`config.mk`:
```
export PLATFORM = asap7
export DESIGN_NAME = iob_wb_arbiter
export DESIGN_NICKNAME = d
export VERILOG_FILES = /design/src/rtl/iob_wb_arbiter_pkg.sv /design/src/rtl/iob_wb_arbiter_rr.sv /design/src/rtl/iob_wb_arbiter.sv
export SDC_FILE = /design/constraint.sdc
export NUM_CORES = 1
export LEC_CHECK = 0
export BUFFER_PORTS_ARGS = -buffer_cell BUFx2_ASAP7_75t_R
export CELL_PAD_IN_SITES_DETAIL_PLACEMENT = 0
export CELL_PAD_IN_SITES_GLOBAL_PLACEMENT = 1
export CORE_MARGIN = 2
export CORE_UTILIZATION = 34
export CORNER = BC
export DETAILED_ROUTE_END_ITERATION = 8
export HOLD_SLACK_MARGIN = 8.0
export PLACE_DENSITY = 0.9
export SLEW_MARGIN = 20
export SYNTH_ARGS = -nofsm -noshare
export SYNTH_HDL_FRONTEND = slang
export SYNTH_SLANG_ARGS = --single-unit
```
`constraint.sdc`:
```
# times in ps, capacitances in fF
create_clock -name clk_i -period 180 [get_ports clk_i]
set_input_delay 18 -clock clk_i [delete_from_list [all_inputs] [get_ports clk_i]]
set_output_delay 18 -clock clk_i [all_outputs]
set_load 0.5 [all_outputs]
```
`src/rtl/iob_wb_arbiter_pkg.sv`:
```
// iob_wb_arbiter_pkg: shared FSM state encoding for the IOb-to-Wishbone arbiter.
package iob_wb_arbiter_pkg;
  typedef enum logic [1:0] {IDLE = 2'd0, BUS = 2'd1, RESP = 2'd2} state_t;
endpackage

```
`src/rtl/iob_wb_arbiter_rr.sv`:
```
// iob_wb_arbiter_rr: combinational round-robin grant with a registered last-grant pointer.
module iob_wb_arbiter_rr
  import iob_wb_arbiter_pkg::*;
#(
  parameter int N = 2,
  localparam int IW = $clog2(N)
) (
  input  logic          clk,
  input  logic          arst_n,
  input  logic [N-1:0]  valid,
  input  logic          en,
  output logic [IW-1:0] grant
);
  logic [IW-1:0] ptr;
  // Scan farthest-first so the nearest valid after ptr overwrites the rest.
  always_comb begin
    grant = ptr;
    for (int i = N; i >= 1; i--)
      if (valid[(int'(ptr) + i) % N]) grant = IW'((int'(ptr) + i) % N);
  end
  always_ff @(posedge clk or negedge arst_n)
    if (!arst_n) ptr <= IW'(N - 1);
    else if (en) ptr <= grant;
endmodule

```
`src/rtl/iob_wb_arbiter.sv`:
```
// iob_wb_arbiter: round-robin share of one Wishbone classic master among N_REQ IOb requesters.
// Define WB_ARB_TIMEOUT_EN to end a BUS cycle in error after a TIMEOUT_W-bit count expires.
module iob_wb_arbiter
  import iob_wb_arbiter_pkg::*;
#(
  parameter int N_REQ = 2,
  parameter int ADDR_W = 32,
  parameter int DATA_W = 32,
  parameter int TIMEOUT_W = 8
) (
  input  logic                      clk_i,
  input  logic                      arst_n_i,
  input  logic [N_REQ-1:0]          req_valid_i,
  input  logic [N_REQ*ADDR_W-1:0]   req_addr_i,
  input  logic [N_REQ*DATA_W-1:0]   req_wdata_i,
  input  logic [N_REQ*DATA_W/8-1:0] req_wstrb_i,
  output logic [DATA_W-1:0]         req_rdata_o,
  output logic [N_REQ-1:0]          req_ready_o,
  output logic [N_REQ-1:0]          req_err_o,
  output logic [ADDR_W-1:0]         wb_addr_o,
  output logic [DATA_W-1:0]         wb_data_o,
  output logic [DATA_W/8-1:0]       wb_select_o,
  output logic                      wb_we_o,
  output logic                      wb_cyc_o,
  output logic                      wb_stb_o,
  input  logic                      wb_ack_i,
  input  logic                      wb_error_i,
  input  logic [DATA_W-1:0]         wb_data_i
);
  localparam int SW = DATA_W / 8;
  localparam int IW = $clog2(N_REQ);
  state_t state, state_nxt;
  logic [IW-1:0] gnt, gnt_q;
  logic [SW-1:0] strb;
  logic [DATA_W-1:0] rdata_q;
  logic err_q, en, tmo;
  assign en = state == IDLE && |req_valid_i;
  assign strb = req_wstrb_i[int'(gnt)*SW +: SW];
  iob_wb_arbiter_rr #(.N(N_REQ)) u_rr (
    .clk(clk_i), .arst_n(arst_n_i), .valid(req_valid_i), .en(en), .grant(gnt)
  );
`ifdef WB_ARB_TIMEOUT_EN
  logic [TIMEOUT_W-1:0] cnt, cnt_inc;
  assign cnt_inc = cnt + 1'b1;
  assign tmo = &cnt_inc;
  always_ff @(posedge clk_i or negedge arst_n_i)
    if (!arst_n_i) cnt <= '0;
    else cnt <= state == BUS ? cnt_inc : '0;
`else
  assign tmo = TIMEOUT_W == 0;
`endif
  always_comb
    state_nxt = state == IDLE ? (|req_valid_i ? BUS : IDLE) :
                state == BUS  ? (wb_error_i || wb_ack_i || tmo ? RESP : BUS) : IDLE;
  always_ff @(posedge clk_i or negedge arst_n_i)
    if (!arst_n_i) state <= IDLE;
    else state <= state_nxt;
  // Response capture runs every BUS cycle; only the terminating cycle's value survives into RESP.
  always_ff @(posedge clk_i or negedge arst_n_i)
    if (!arst_n_i) begin
      gnt_q <= '0;
      wb_addr_o <= '0;
      wb_data_o <= '0;
      wb_select_o <= '0;
      wb_we_o <= 1'b0;
      rdata_q <= '0;
      err_q <= 1'b0;
    end else if (en) begin
      gnt_q <= gnt;
      wb_addr_o <= req_addr_i[int'(gnt)*ADDR_W +: ADDR_W];
      wb_data_o <= req_wdata_i[int'(gnt)*DATA_W +: DATA_W];
      wb_select_o <= |strb ? strb : '1;
      wb_we_o <= |strb;
    end else if (state == BUS) begin
      rdata_q <= wb_ack_i && !wb_error_i ? wb_data_i : '0;
      err_q <= wb_error_i || !wb_ack_i;
    end
  assign wb_cyc_o = state == BUS;
  assign wb_stb_o = state == BUS;
  assign req_ready_o = state == RESP ? N_REQ'(1) << gnt_q : '0;
  assign req_err_o = err_q ? req_ready_o : '0;
  assign req_rdata_o = state == RESP ? rdata_q : '0;
endmodule
```
==> impl_metrics.yaml <==
outcome:
  result_of_the_run: "finished, violations left"
  violations: "negative setup slack"
clock_tree:
  htree_num_levels: 3
  number_of_sinks_handled_by_clock_tree_synthesis: 106
  insertion_delay_ps: 50
  clk_root_buffer_cell: "BUFx4"
  worst_setup_hold_path_clk_slew_ps: 22
  cts_tree: "done"
  clockBufferDepth: 2
  cts-buffers-inserted: 9
drt:
  post_drt_via_cell_ratio: 6.30
  drtIter0Drc: 262
  drc_errors: 0
  routed_wire_length_per_instance_microns: 2.18
  wl_m2_microns: 998
  route.vias.total: 9287
  route.m3.wl_microns: 1460
  antenna_violating_nets_post_route: 0
  number_of_iterations_in_the_first_detailed_routing_pass: 4
  route.final.wire_length_microns: 3220
  m4_wirelength_microns: 554
synth:
  ys.warnings.count: 1
  post_synth_instance_area_sq_um: 85.0
  postSynthRegisterBits: 106
  syn_area_per_cell_sq_um: 0.133
  library_cells_used_by_synthesis: 25
  synth_seq_area_share: 0.473
  synthCells: 640
pwr:
  p_leak_nw: 78.8
  peakVddDrop_v: 0.00971
  power.density_nw_per_um2: 39500
grt:
  grt_pass1_vias: 7889
  gr-usage-all-layers: 0.0851
  grt_start_max_net_pins: 40
  grt.overflow.total: 0
  grt_first_pass_wirelength_microns: 4280
layout:
  insertedDiodeCount: 0
  area.growth.synth_to_final_pct: 69.2
  ratio_of_cells_with_drive_above_1_in_the_final_layout: 0.554
  fillerInstances: 1110
  final_common_cell: "BUFx2"
  most_frequent_cells_in_the_layout: "BUFx2, INVx1, DFFASRHQNx1, TIEHIx1, AND3x1"
  net_total_in_the_final_layout: 1530
placement:
  place_ws_ps: 2.67
  gpl.final_weighted_congestion: 0.567
  port_buffers: 280
  hpwl_microns: 2000
sta:
  final.hold.worst_slack_ps: 11.1
  fin_crit_ps: 196
  tightest_slew_ps: 65.7
  setup_ws_ps: -15.7
  setup_viol_count_final: 104
  max_slew_margin: 0.795
  setup_clock_skew_after_layout_ps: 3.84
  finalHoldViolations: 0
  setup_total_negative_slack_ps: -888
  timing_max_transition_violations_final: 0
  clock.fmax_ghz: 5.11
  period_share: 1.09
  setup_repair_after_global_routing_missed_its_margin: "true"
critical_path:
  crit_path_end_kind: "output port"
  worstSetupStartpointType: "flip-flop"
  path_class: "reg -> out"
  cp_data_arrival_time_ps: 178
  worstPathRequired_ps: 162
  crit_fanout: 6
floorplanning:
  fp.dieW_microns: 19.8
  core_area_sq_um: 242
  num_rows: 57
  fp.dieArea_sq_um: 393
  initial_core_util: 0.352
  die-height_microns: 19.8
  floorplan.io_pins: 281
worst_hold_path:
  hold_path_class: "in -> reg"
run:
  max_cap_viol_count: 0
==> what timing repair did <==
item,CTS,global route
setup endpoints to repair,40,104
hold buffers,230,77
endpoints found under the hold margin,124,76
gates resized for setup,50,52
gates cloned,5,14
setup buffers,4,10
pin swaps,12,84
==> path summary, 6_finish.rpt <==
path | cells past startpoint | slack [ps] | from | to
min reg2reg | 1 | 43 | err_q | err_q
min in group asynchronous | 5 | 16 | arst_n_i | state[0]
max reg2reg | 7 | -10 | u_rr.ptr | wb_addr_o[11]
max | 5 | -16 | state[0] | req_rdata_o[27]
min | 5 | 11 | req_wstrb_i[2] | wb_select_o[2]
max in group asynchronous | 5 | 131 | arst_n_i | u_rr.ptr
==> where the power goes <==
group	switching (W)	internal (W)
Combinational	0.00149	0.00185
Sequential	0.000272	0.00150
Clock	0.000301	0.000272
==> synth_stat cells (all sizes together) <==
cell type	count	share of area
OA21	66	0.079
OR3	6	0.0062
AND3	98	0.10
AOI21	1	0.0014
DFFASRHQN	106	0.47
NAND3	4	0.0075
OAI21	5	0.0069
OA211	5	0.0069
BUF	49	0.045
AO22	32	0.049
OA22	4	0.0069
AOI211	1	0.0021
INV	115	0.060
AO21	67	0.069
OAI22	1	0.0017
AND4	3	0.0036
NAND2	70	0.074
NOR2	3	0.0031
AND2	3	0.0031
TIEHI	1	0.00051
==> per-layer routing <==
metal  part of all wire  GRT usage
M4                 0.17     0.0557
M7                    0          0
M2                 0.31      0.176
M6                    0          0
M3                 0.45      0.159
M5                0.064     0.0309
==> layout make-up <==
type	instances	area (sq um)	share of cell area
Tap cell	114	3.32	0.0231
Multi-Input combinational cell	369	36.0	0.250
Clock inverter	2	0.175	0.00122
Clock buffer	14	1.87	0.0130
Timing Repair Buffer	649	52.5	0.365
Tie cell	106	4.64	0.0322
Sequential cell	106	40.2	0.279
Inverter	115	5.15	0.0358
==> kinds of logic (layout without fill, tap and decap cells) <==
family,Yosys count,count (layout),synth area share
and+or+nand+nor,187,187,0.199
DFF,106,106,0.473
other,1,106,0.000514
AOI/OAI and AO/OA,182,182,0.223
buffers and inverters,164,780,0.105
==> metrics by stage <==
stage,instance area [sq um],total power [W],util,std cells
CTS,134,0.00536,0.553,1374
global route,144,0.00589,0.595,1475
floorplan,89.7,0.00380,-,745
finish,144,0.00569,0.595,1475
global placement,113,0.00452,0.466,1119
detailed placement,113,0.00453,0.466,1119
==> registers in the layout (all words and copies together) (netlist names), 2 cells and up <==
name / cells
wb_select_o: 4
state: 2
rdata_q: 32
wb_data_o: 32
wb_addr_o: 32
==> critical path, stage by stage, from the launching register on <==
cell	delay, ps
DFFASRHQNx1	45
BUFx3	20
BUFx12f	15
BUFx6f	14
AND3x1	18
BUFx2	13
(Power assumes the default switching activity.)
